<file path="config.mk">
export PLATFORM = asap7
export DESIGN_NAME = sr_latch_monitor
export DESIGN_NICKNAME = d
export VERILOG_FILES = /design/src/rtl/sr_mon_pkg.sv /design/src/rtl/sync2.sv /design/src/rtl/sr_latch_monitor.sv
export SDC_FILE = /design/constraint.sdc
export NUM_CORES = 1
export LEC_CHECK = 0
export BUFFER_PORTS_ARGS = -buffer_cell BUFx3_ASAP7_75t_R
export CAP_MARGIN = 20
export CORE_AREA = 3 3 13 11.2
export CORNER = BC
export DETAILED_ROUTE_END_ITERATION = 6
export DIE_AREA = 0 0 16 14.2
export SLEW_MARGIN = 20
export SYNTH_ARGS = -nofsm -noshare
export SYNTH_HDL_FRONTEND = slang
export SYNTH_SLANG_ARGS = --single-unit
</file>
<file path="constraint.sdc">
# times in ps, capacitances in fF
create_clock -name clk -period 160 [get_ports clk]
set_input_delay 32 -clock clk [delete_from_list [all_inputs] [get_ports clk]]
set_output_delay 32 -clock clk [all_outputs]
set_load 1 [all_outputs]
</file>
<file path="src/rtl/sr_mon_pkg.sv">
// +--------------------------------------------------------------------+
// | sr_mon_pkg : shared types and constants for the SR latch monitor   |
// | Rev 1.0                                                            |
// +--------------------------------------------------------------------+
`default_nettype none

package sr_mon_pkg;

  typedef enum logic [1:0] {
    ST_UNKNOWN = 2'd0,
    ST_Q0      = 2'd1,
    ST_Q1      = 2'd2,
    ST_FORBID  = 2'd3
  } state_t;

  // A NOR latch with both inputs asserted drives both outputs low.
  localparam logic [1:0] C_FORBID_QQN = 2'b00;

endpackage

`default_nettype wire

</file>
<file path="src/rtl/sync2.sv">
// +--------------------------------------------------------------------+
// | sync2 : parameterised-width two-flop synchronizer, async reset     |
// | Rev 1.0                                                            |
// +--------------------------------------------------------------------+
`default_nettype none

module sync2 #(
  parameter int WIDTH = 1
) (
  input  logic             clk,
  input  logic             rst_n,
  input  logic [WIDTH-1:0] d,
  output logic [WIDTH-1:0] q
);

  logic [WIDTH-1:0] r_meta;

  always_ff @(posedge clk or negedge rst_n) begin
    if (!rst_n) begin
      r_meta <= '0;
      q      <= '0;
    end else begin
      r_meta <= d;
      q      <= r_meta;
    end
  end

endmodule

`default_nettype wire

</file>
<file path="src/rtl/sr_latch_monitor.sv">
// +--------------------------------------------------------------------+
// | sr_latch_monitor : predicts SR latch state, flags settled output   |
// | mismatches and forbidden inputs, keeps saturating event counters   |
// | Rev 1.0                                                            |
// +--------------------------------------------------------------------+
`default_nettype none

module sr_latch_monitor
  import sr_mon_pkg::*;
#(
  parameter int SETTLE_CYCLES = 2,
  parameter int CNT_W         = 8
) (
  input  logic             clk,
  input  logic             rst_n,
  input  logic             S,
  input  logic             R,
  input  logic             Q,
  input  logic             Qn,
  output logic             pred_q,
  output logic             pred_valid,
  output logic             forbidden,
  output logic             mismatch,
  output logic [CNT_W-1:0] err_count,
  output logic [CNT_W-1:0] forbid_count
);

  localparam int              SW       = (SETTLE_CYCLES > 0) ? $clog2(SETTLE_CYCLES + 1) : 1;
  localparam logic [SW-1:0]   C_SETTLE = SW'(SETTLE_CYCLES);
  localparam logic [CNT_W-1:0] C_CNT_MAX = {CNT_W{1'b1}};

  logic [3:0]    w_sync;
  logic          w_s, w_r, w_q, w_qn;
  logic [1:0]    w_sr;
  logic [1:0]    w_exp;
  logic          w_change;
  logic          w_fail;
  state_t        r_state;
  state_t        w_next;
  logic [1:0]    r_sr_prev;
  logic [SW-1:0] r_settle;
  logic          r_armed;

  sync2 #(.WIDTH(4)) u_sync (
    .clk   (clk),
    .rst_n (rst_n),
    .d     ({S, R, Q, Qn}),
    .q     (w_sync)
  );

  assign {w_s, w_r, w_q, w_qn} = w_sync;
  assign w_sr     = {w_s, w_r};
  assign w_change = (w_sr != r_sr_prev);

  always_comb begin
    w_next = r_state;
    case (w_sr)
      2'b10:   w_next = ST_Q1;
      2'b01:   w_next = ST_Q0;
      2'b11:   w_next = ST_FORBID;
      default: w_next = (r_state == ST_FORBID) ? ST_UNKNOWN : r_state;
    endcase
  end

  always_comb begin
    w_exp = C_FORBID_QQN;
    if (r_state == ST_Q1)      w_exp = 2'b10;
    else if (r_state == ST_Q0) w_exp = 2'b01;
  end

  assign w_fail = ({w_q, w_qn} != w_exp);

  always_ff @(posedge clk or negedge rst_n) begin
    if (!rst_n) begin
      r_state      <= ST_UNKNOWN;
      pred_q       <= 1'b0;
      pred_valid   <= 1'b0;
      forbidden    <= 1'b0;
      forbid_count <= '0;
    end else begin
      r_state    <= w_next;
      pred_q     <= (w_next == ST_Q1);
      pred_valid <= (w_next == ST_Q0) || (w_next == ST_Q1);
      forbidden  <= (w_next == ST_FORBID);
      if ((w_next == ST_FORBID) && (r_state != ST_FORBID) && (forbid_count != C_CNT_MAX))
        forbid_count <= forbid_count + CNT_W'(1);
    end
  end

  // An input change reloads the settle window and wins over any compare.
  always_ff @(posedge clk or negedge rst_n) begin
    if (!rst_n) begin
      r_sr_prev <= 2'b00;
      r_settle  <= '0;
      r_armed   <= 1'b1;
      mismatch  <= 1'b0;
      err_count <= '0;
    end else begin
      r_sr_prev <= w_sr;
      mismatch  <= 1'b0;
      if (w_change) begin
        r_settle <= C_SETTLE;
        r_armed  <= 1'b1;
      end else if (r_settle != '0) begin
        r_settle <= r_settle - SW'(1);
      end else if (r_state != ST_UNKNOWN) begin
        if (w_fail) begin
          if (r_armed) begin
            mismatch <= 1'b1;
            r_armed  <= 1'b0;
            if (err_count != C_CNT_MAX)
              err_count <= err_count + CNT_W'(1);
          end
        end else begin
          r_armed <= 1'b1;
        end
      end
    end
  end

endmodule

`default_nettype wire

</file>
==> run summary, run 1 <==
status: finished, violations left
failing checks: negative setup slack
R2R Path End: err_count[2]
gpl congestion: 0.5077
DRT antenna net count: 0
total clock buffers created by CTS: 5
Final #Nets: 266
number of I/O port buffers: 25
vias in the first global route: 1457
Worst path slowest cell: DFFASRHQNx1
die footprint: 227.2 sq um
final setup violation count: 19
pwr dens: 26150 mW/mm^2
H-tree depth: 2
num ports: 26
Hold WC Path Type: input pin to async pin
drt drc: 0
top post-synthesis cells by area: DFFASRHQNx1 (57%), INVx1 (6.0%), OR3x1 (4.9%)
wire length on M4: 51 um
via density per instance: 4.937
maxcap violations: 0
row cnt: 29
final hold vios: 0
CP startpoint kind: flip-flop
Leak Pwr: 18.09 nW
crit path kind: flip-flop to flip-flop
starting density of the core: 0.2997
crit-path cells: XNOR2x1, AND3x1, OR3x1, BUFx6f, OR4x1, OA211x2
CP Capture Type: flip-flop
crit-path max cell delay: 58 ps
routed length on M3: 205 um
total track usage: 0.02344
Die Ht: 14.20 um
total wire length: 433 um
slew at the pin closest to its max-slew limit: 80.08 ps
worst vdd ir: 0.005524 V
share of cells above drive strength 1: 0.4444
Finished Layout Cells: 319
Yosys top cell by area: DFFASRHQNx1
Worst-Skew Late Latency: 39 ps
Post-Syn Instances: 146
post-route setup slack: -26.89 ps
first-pass GRT wire length: 682 um
synthesized flop and latch total: 35
P&R area growth vs syn: 44.72%
Yosys warnings: 1
dpl cells: 286
worst-path fanout max: 5
HPWL reported at the end of detailed placement: 335.1 um
Max Root-Sink Buffers: 2
Setup Skew: 3.312 ps
# fillers: 419
DR WL/cell: 1.357 um
Vias: 1575
# diodes: 0
share of the synthesized area in the top cell type: 0.5691
core area: 77.80 sq um
die width: 16 um
drt first-iter violations: 40
Reg2Reg Depth: 6
CTS root buf: BUFx2
Seq/Total Area, Yosys: 0.5691
library cells used by synthesis: 30
Clock transition at path regs: 24 ps
RSZ-0062 raised after global routing: true
fin crit period: 186.9 ps
Design Power: 0.8822 mW
mean post-synth cell area: 0.1597 sq um
fmax: 5351 MHz
TritonRoute pass-1 iters: 4
WL M2: 155 um
grt total ovfl: 0
CP Data Required Time: 195 ps
CTS tree: done
ratio of final minimum period to clock period: 1.168
WP data arrival: 222 ps
max-slew violations: 0
reg2reg setup slack: -27 ps
CTS sink count: 35
relative slew slack: 0.7497
origin of the critical flop-to-flop path: r_state[1]
Netlist Area Pre-Place: 23.31 sq um
largest net degree at the start of global routing: 36
[layout by cell type, fill, tap and decap left out, drive strengths merged, types with 3 or more instances in the layout]
| cell type | count |
|---|---|
| AND2 | 3 |
| DFFASRHQN | 35 |
| NAND2 | 6 |
| OAI21 | 5 |
| INV | 34 |
| TIEHI | 35 |
| AO21 | 4 |
| OR4 | 7 |
| OA21 | 3 |
| BUF | 85 |
| XNOR2 | 9 |
| NOR2 | 6 |
| OR3 | 15 |
[through the flow]
| stage | utilization | hold slack (ps) | TNS (ps) | setup slack [ps] | area (sq um) |
|---|---|---|---|---|---|
| after floorplan | - | 6.208 | -210.8 | -21.47 | 24.93 |
| after global placement | 0.3941 | 30.94 | -208.0 | -22.01 | 30.66 |
| after detailed placement | 0.3941 | 31.22 | -241.3 | -25.16 | 30.66 |
| after CTS | 0.4181 | 0.05510 | -278.9 | -27.25 | 32.53 |
| after global routing | 0.4337 | 9.642 | -362.2 | -31.43 | 33.74 |
| final | 0.4337 | 10.46 | -273.2 | -26.89 | 33.74 |
[power breakdown]
part	switching (mW)	internal [mW]	leakage, nW
logic	0.155	0.222	13.8
registers	0.0266	0.311	3.94
clock network	0.111	0.0568	0.359
[how the worst max path moves through the flow]
stage                         start         endpoint  slack (ps)  depth (start not counted)
floorplan           forbid_count[1]  forbid_count[2]         -21                          5
global placement         r_state[1]     err_count[2]         -22                          6
detailed placement       r_state[1]     err_count[2]         -25                          6
CTS                      r_state[1]     err_count[2]         -27                          6
global route             r_state[1]     err_count[5]         -31                          6
finish                   r_state[1]     err_count[2]         -27                          6
[synthesized netlist by cell type]
cell and instances:
DFFASRHQNx1 35, INVx1 32, OR3x1 13, OR4x1 6, NAND2x1 5, NOR2x1 5
OAI21x1 5, XNOR2x2 5, AO21x1 4, XNOR2x1 4, AND2x2 3, BUFx6f 3
OA21x2 3, AND3x1 2, AND4x1 2, AOI21x1 2, BUFx4f 2, OR2x2 2
OR3x2 2, AO22x1 1, AOI22x1 1, BUFx2 1, NAND2x2 1, NOR2x2 1
NOR3x1 1, OA211x2 1, OR4x2 1, OR5x1 1, TIEHIx1 1, XOR2x2 1
[logic make-up after synthesis]
kind of cell / Yosys count / share of synthesized area
buf+inv: 38 / 0.09193
compound gates: 17 / 0.08005
simple gates: 45 / 0.1857
xor+xnor: 10 / 0.07129
other cells: 1 / 0.001876
flops: 35 / 0.5691
[worst max-delay path, delay by kind of cell (launching register included)]
family | cells | cell delay [ps]
and+or+nand+nor | 3 | 61
xor gates and xnor gates | 1 | 21
AOI/OAI and AO/OA | 1 | 26
buffers and inverters | 1 | 16
DFF | 1 | 58
[final cells by class]
class                   count  area (sq um)  area share
flip-flops and latches     35         13.27      0.3933
multi-input cells          72         8.048      0.2385
repair buffers             79         7.071      0.2096
well taps                  58         1.691     0.05013
inverters                  32         1.545     0.04581
tie cells                  35         1.531     0.04538
clock buffers               6        0.4374     0.01296
clock inverters             2        0.1458    0.004322
[registers in the layout, summed over array words and instances, names as in the netlist]
register and flops:
u_sync.r_meta 4, pred_valid 1, forbidden 1, forbid_count 8
pred_q 1, mismatch 1, r_sr_prev 2, u_sync.q 4
err_count 8, r_settle 2, r_state 2, r_armed 1
[layer usage]
layer	track usage	part of all wire	vias to the layer above
M7	0	0	-
M4	0.01672	0.12	23
M6	0	0	0
M1	-	-	643
M5	0.009287	0.048	0
M2	0.04437	0.36	846
M3	0.04457	0.47	63
[what timing repair did]
| item | 4_1_cts | 5_1_grt |
|---|---|---|
| setup endpoints to repair | 21 | 27 |
| pin swaps | 13 | 10 |
| endpoints found under the hold margin | 4 | 7 |
| setup buffers | 8 | 8 |
| hold buffers | 5 | 4 |
| gates resized for setup | 5 | 9 |
Power figures use the tool's default switching activity.
==> run 2, diff against run 1 <==
--- a/config.mk
+++ b/config.mk
@@ -5,12 +5,13 @@
 export SDC_FILE = /design/constraint.sdc
 export NUM_CORES = 1
 export LEC_CHECK = 0
-export BUFFER_PORTS_ARGS = -buffer_cell BUFx3_ASAP7_75t_R
 export CAP_MARGIN = 20
-export CORE_AREA = 3 3 13 11.2
+export CORE_AREA = 1 1 11 9.2
 export CORNER = BC
 export DETAILED_ROUTE_END_ITERATION = 6
-export DIE_AREA = 0 0 16 14.2
+export DIE_AREA = 0 0 12 10.2
+export DONT_BUFFER_PORTS = 1
+export SETUP_SLACK_MARGIN = 15.0
 export SLEW_MARGIN = 20
 export SYNTH_ARGS = -nofsm -noshare
 export SYNTH_HDL_FRONTEND = slang
==> run summary, run 2 (synthesis results as in run 1) <==
number of I/O port buffers: 0 (-100%)
worst slack at placement: -32.02 ps (-6.852 ps)
WHS Endpoint: u_sync.r_meta[0]
row cnt: 30 (+3.4%)
largest net degree at the start of global routing: 36 (unchanged)
# fillers: 389 (-7.2%)
fin crit period: 182.1 ps (-4.754 ps)
post-route setup TNS: -194.5 ps (+78.75 ps)
CTS root buf: BUFx2
via density per instance: 5.131 (+3.9%)
share of cells above drive strength 1: 0.4118 (-0.03268)
Reg2Reg Depth: 5 (-1)
Hold Startpoint: Qn
Multi-input gate area: 8.179 sq um (+1.6%)
post-route setup slack: -22.14 ps (+4.754 ps)
gpl congestion: 0.5435 (+7.1%)
HPWL reported at the end of detailed placement: 276.7 um (-17%)
commonest non-fill, non-tap cells in the layout: BUFx3 (42), DFFASRHQNx1 (35), TIEHIx1 (35)
H-tree depth: 2 (unchanged)
total clock buffers created by CTS: 5 (unchanged)
Worst-Skew Late Latency: 38 ps (about the same)
drt first-iter violations: 24 (-40%)
max-slew violations: 0 (unchanged)
die footprint: 122.4 sq um (-46%)
core area: 80.48 sq um (+3.4%)
fmax: 5490 MHz (+2.6%)
FF+latch area: 13.27 sq um (unchanged)
DR WL/cell: 1.302 um (-4.1%)
reg2reg setup slack: -22 ps (+5 ps)
drt drc: 0 (unchanged)
Clock transition at path regs: 23 ps (about the same)
status: finished, violations left
worst-path fanout max: 5 (unchanged)
Die Ht: 10.20 um (-28%)
RSZ-0062 raised after global routing: true
origin of the critical flop-to-flop path: r_state[1]
relative slew slack: 0.6247 (-0.1250)
Vias: 1529 (-2.9%)
Max Root-Sink Buffers: 2 (unchanged)
Setup Skew: 3.301 ps (-0.01079 ps)
# diodes: 0 (unchanged)
final hold vios: 0 (unchanged)
cell depth of the worst min-delay path: 2
Final #Nets: 244 (-8.3%)
R2R Path End: err_count[2]
WP data arrival: 217 ps (-5 ps)
DRT antenna net count: 0 (unchanged)
pwr dens: 26960 mW/mm^2 (+3.1%)
ratio of final minimum period to clock period: 1.138 (-0.02971)
CP Data Required Time: 195 ps (about the same)
starting density of the core: 0.2897 (-0.009990)
num ports: 26 (unchanged)
TritonRoute pass-1 iters: 4 (unchanged)
Top Registers: err_count: 8 flops, forbid_count: 8 flops
total wire length: 388 um (-10%)
utilization after layout: 0.3975 (-0.03619)
P&R area growth vs syn: 37.21%
total track usage: 0.04232 (+0.01888)
CTS sink count: 35 (unchanged)
slew at the pin closest to its max-slew limit: 120.1 ps (+40.01 ps)
vias in the first global route: 1430 (-1.9%)
die width: 12 um (-25%)
worst vdd ir: 0.004903 V (-11%)
grt total ovfl: 0 (unchanged)
Hold WC Path Type: input pin to flip-flop
crit path kind: flip-flop to flip-flop
most common cell after layout, fill and taps aside: BUFx3
CP Capture Type: flip-flop
final setup violation count: 20 (+1)
Leak Pwr: 16.54 nW (-8.6%)
maxcap violations: 0 (unchanged)
CP startpoint kind: flip-flop
CTS tree: done
failing checks: negative setup slack
first-pass GRT wire length: 662 um (-2.9%)
## run 2: cell count changes in the layout (fill, tap and decap cells not counted)
cell / change
OR3x2: +3
OR3x1: -2
INVx3: +2
BUFx3: -23
INVx2: -2
INVx4: +2
INVx1: -3
## run 2: final cells by class
cell class,instances,area share
flip-flops and latches,35,0.4148
multi-input cells,73,0.2557
repair buffers,56,0.1582
well taps,60,0.05469
inverters,32,0.05287
tie cells,35,0.04786
clock buffers,6,0.01367
clock inverters,1,0.002279
## run 2: metrics by stage
| step | hold WS (ps) | instances | power (mW) | cell area (sq um) |
|---|---|---|---|---|
| after detailed placement | 15.80 | 264 | 0.5916 | 28.56 |
| after floorplan | 6.208 | 180 | 0.5185 | 24.99 |
| final | 2.504 | 298 | 0.8624 | 31.99 |
| after CTS | 1.569 | 289 | 0.8140 | 30.90 |
| after global routing | 0.1702 | 298 | 0.8945 | 31.99 |
| after global placement | 15.88 | 264 | 0.5899 | 28.56 |
## run 2: power breakdown
group / internal (mW) / switching [mW] / total, mW / leakage (nW)
Sequential: 0.311 / 0.0267 / 0.338 / 3.94
Combinational: 0.206 / 0.157 / 0.364 / 12.3
Clock: 0.0535 / 0.107 / 0.161 / 0.310
Total: 0.571 / 0.291 / 0.862 / 16.5
## run 2: worst max-delay path: stages, from the launching register on
cell         delay (ps)
DFFASRHQNx1          58
XNOR2x1              22
AND3x1               16
OR3x2                29
OR4x1                28
OA211x2              26
## run 2: per-layer routing
layer,vias to the layer above,GRT usage,wire [um]
M7,-,0,0
M6,0,0,0
M5,0,0.01757,21
M4,21,0.02107,30
M3,65,0.07817,183
M2,843,0.09185,153
M1,600,-,-
## run 2: how the worst max path moves through the flow
| stage | start | cells after the start | endpoint |
|---|---|---|---|
| 2_1_floorplan | forbid_count[1] | 5 | forbid_count[2] |
| 3_3_place_gp | r_state[1] | 5 | err_count[2] |
| 3_5_place_dp | r_state[1] | 5 | err_count[2] |
| 4_1_cts | r_state[1] | 5 | err_count[2] |
| 5_1_grt | r_state[0] | 5 | err_count[2] |
| 6_report | r_state[1] | 5 | err_count[2] |
## run 2: repair_timing
action | in CTS | in global routing
hold endpoints to repair | 39 | 0
pin swaps | 16 | 10
hold buffers | 9 | 0
cloned | 1 | 0
resized for setup | 17 | 14
setup buffers | 8 | 9
setup endpoints to repair | 24 | 32
==> run 3, diff against run 2 <==
--- a/config.mk
+++ b/config.mk
@@ -5,6 +5,7 @@
 export SDC_FILE = /design/constraint.sdc
 export NUM_CORES = 1
 export LEC_CHECK = 0
+export ABC_CLOCK_PERIOD_IN_PS = 200
 export CAP_MARGIN = 20
 export CORE_AREA = 1 1 11 9.2
 export CORNER = BC
==> constraint.sdc (replaced) <==
# times in ps, capacitances in fF
create_clock -name clk -period 200 [get_ports clk]
set_input_delay 40 -clock clk [delete_from_list [all_inputs] [get_ports clk]]
set_output_delay 40 -clock clk [all_outputs]
set_load 1 [all_outputs]
==> run summary, run 3 (synthesis results as in run 1) <==
commonest non-fill, non-tap cells in the layout: DFFASRHQNx1 (35), TIEHIx1 (35), INVx1 (32)
CP most frequent cell: XNOR2x1
buffers and inverters on the worst path: 0 (unchanged)
CP Capture Type: flip-flop
Vias: 1415 (-7.5%)
num ports: 26 (unchanged)
largest net degree at the start of global routing: 36 (unchanged)
H-tree depth: 2 (unchanged)
DRT antenna net count: 0 (unchanged)
worst-path fanout max: 5 (unchanged)
Most Crowded Layer GR: M2
drt first-iter violations: 46 (+92%)
crit-path cells: XNOR2x1, AND3x1, OR3x2, OR4x2, XNOR2x1
Top delay family on crit path: simple AND/OR/NAND/NOR gates
RSZ-0062 raised after global routing: true
total wire length: 366 um (-5.7%)
Hold WC Path Type: input pin to flip-flop
GRT M4 Usage: 0.01852 (-0.002554)
GR Util M3: 0.07634 (-0.001824)
origin of the critical flop-to-flop path: r_state[0]
ratio of final minimum period to clock period: 0.9086 (-0.2298)
Hold Startpoint: R
slew at the pin closest to its max-slew limit: 112.3 ps (-7.794 ps)
cell depth of the worst min-delay path: 2 (unchanged)
vias in the first global route: 1357 (-5.1%)
grt total ovfl: 0 (unchanged)
total clock buffers created by CTS: 5 (unchanged)
HPWL reported at the end of detailed placement: 263.1 um (-4.9%)
Worst-Skew Late Latency: 38 ps (about the same)
WHS Endpoint: u_sync.r_meta[2]
worst slack at placement: 7.136 ps (+39.15 ps)
Setup Skew: 3.229 ps (-0.07194 ps)
gpl congestion: 0.5178 (-4.7%)
routed length on M3: 173 um (-5.5%)
via density per instance: 5.300 (+3.3%)
P&R area growth vs syn: 24.27%
CTS sink count: 35 (unchanged)
share of cells above drive strength 1: 0.2657 (-0.1461)
Max Root-Sink Buffers: 2 (unchanged)
Final #Nets: 212 (-13%)
fin crit period: 181.7 ps (-0.4248 ps)
CTS tree: done
starting density of the core: 0.2897 (unchanged)
final setup violation count: 0 (-100%)
die footprint: 122.4 sq um (unchanged)
first-pass GRT wire length: 605 um (-8.6%)
Reg2Reg Depth: 5 (unchanged)
post-route setup slack: 18.29 ps (+40.42 ps)
crit path from: r_state[0]
Die Ht: 10.20 um (unchanged)
number of I/O port buffers: 0 (unchanged)
wire length on M4: 25 um (-17%)
crit path kind: flip-flop to flip-flop
pwr dens: 23180 mW/mm^2 (-14%)
Worst path slowest cell: DFFASRHQNx1
post-route setup TNS: 0 ps (+194.5 ps)
Clock transition at path regs: 25 ps (+2 ps)
drt drc: 0 (unchanged)
final hold vios: 0 (unchanged)
CTS root buf: BUFx2
fmax: 5503 MHz (+0.23%)
status: finished, final reports clean
die width: 12 um (unchanged)
crit-path max cell delay: 58 ps (about the same)
CP startpoint kind: flip-flop
Top Registers: err_count: 8 flops, forbid_count: 8 flops
maxcap violations: 0 (unchanged)
core area: 80.48 sq um (unchanged)
WL M2: 145 um (-5.2%)
total track usage: 0.03929 (-0.003036)
# diodes: 0 (unchanged)
max-slew violations: 0 (unchanged)
WP data arrival: 206 ps (-11 ps)
M2 GRT Util: 0.08083 (-0.01102)
worst vdd ir: 0.004590 V (-6.4%)
DR WL/cell: 1.371 um (+5.3%)
Leak Pwr: 13.24 nW (-20%)
reg2reg setup slack: 18 ps (+40 ps)
TritonRoute pass-1 iters: 3 (-1)
relative slew slack: 0.6491 (+0.02436)
row cnt: 30 (unchanged)
R2R Path End: err_count[1]
CP Data Required Time: 224 ps (+29 ps)
run 3: worst max path at each step:
stage	to	slack (ps)	cells past startpoint
finish	err_count[1]	18	5
global route	err_count[2]	14	5
CTS	err_count[2]	17	4
detailed placement	err_count[2]	7	5
global placement	err_count[2]	9	5
floorplan	err_count[2]	18	6
run 3: metal layers:
layer  vias to the layer above  part of all wire
M7                           -                 0
M4                          22             0.068
M5                           0             0.055
M2                         806              0.40
M6                           0                 0
M1                         539                 -
M3                          48              0.47
run 3: through the flow:
stage / cells / area (sq um) / power (mW) / utilization / hold WS, ps
after floorplan: 180 / 24.80 / 0.4133 / - / 14.21
after global placement: 242 / 26.51 / 0.4363 / 0.3293 / 23.76
after detailed placement: 242 / 26.51 / 0.4387 / 0.3293 / 24.07
after CTS: 263 / 28.61 / 0.6708 / 0.3554 / 8.696
after global routing: 267 / 28.97 / 0.6922 / 0.3600 / 7.594
final: 267 / 28.97 / 0.6714 / 0.3600 / 9.318
run 3: area by class of cell:
| class | instances | area (sq um) |
|---|---|---|
| multi-input cells | 73 | 7.990 |
| clock buffers | 8 | 1.064 |
| repair buffers | 24 | 1.968 |
| inverters | 32 | 1.400 |
| flip-flops and latches | 35 | 13.27 |
| well taps | 60 | 1.750 |
| tie cells | 35 | 1.531 |
| fillers | 375 | 51.51 |
run 3: report_power, final:
group	switching, mW	internal [mW]
clock	0.0894	0.135
sequential	0.0270	0.249
combinational	0.0872	0.0842
total	0.204	0.468
run 3: repair_timing:
item | 4_1_cts | 5_1_grt
setup endpoints to repair | 7 | 6
setup buffers | 3 | 4
hold buffers | 9 | 0
endpoints found under the hold margin | 39 | 0
pin swaps | 1 | 5
gates cloned | 1 | 0
resized for setup | 2 | 1
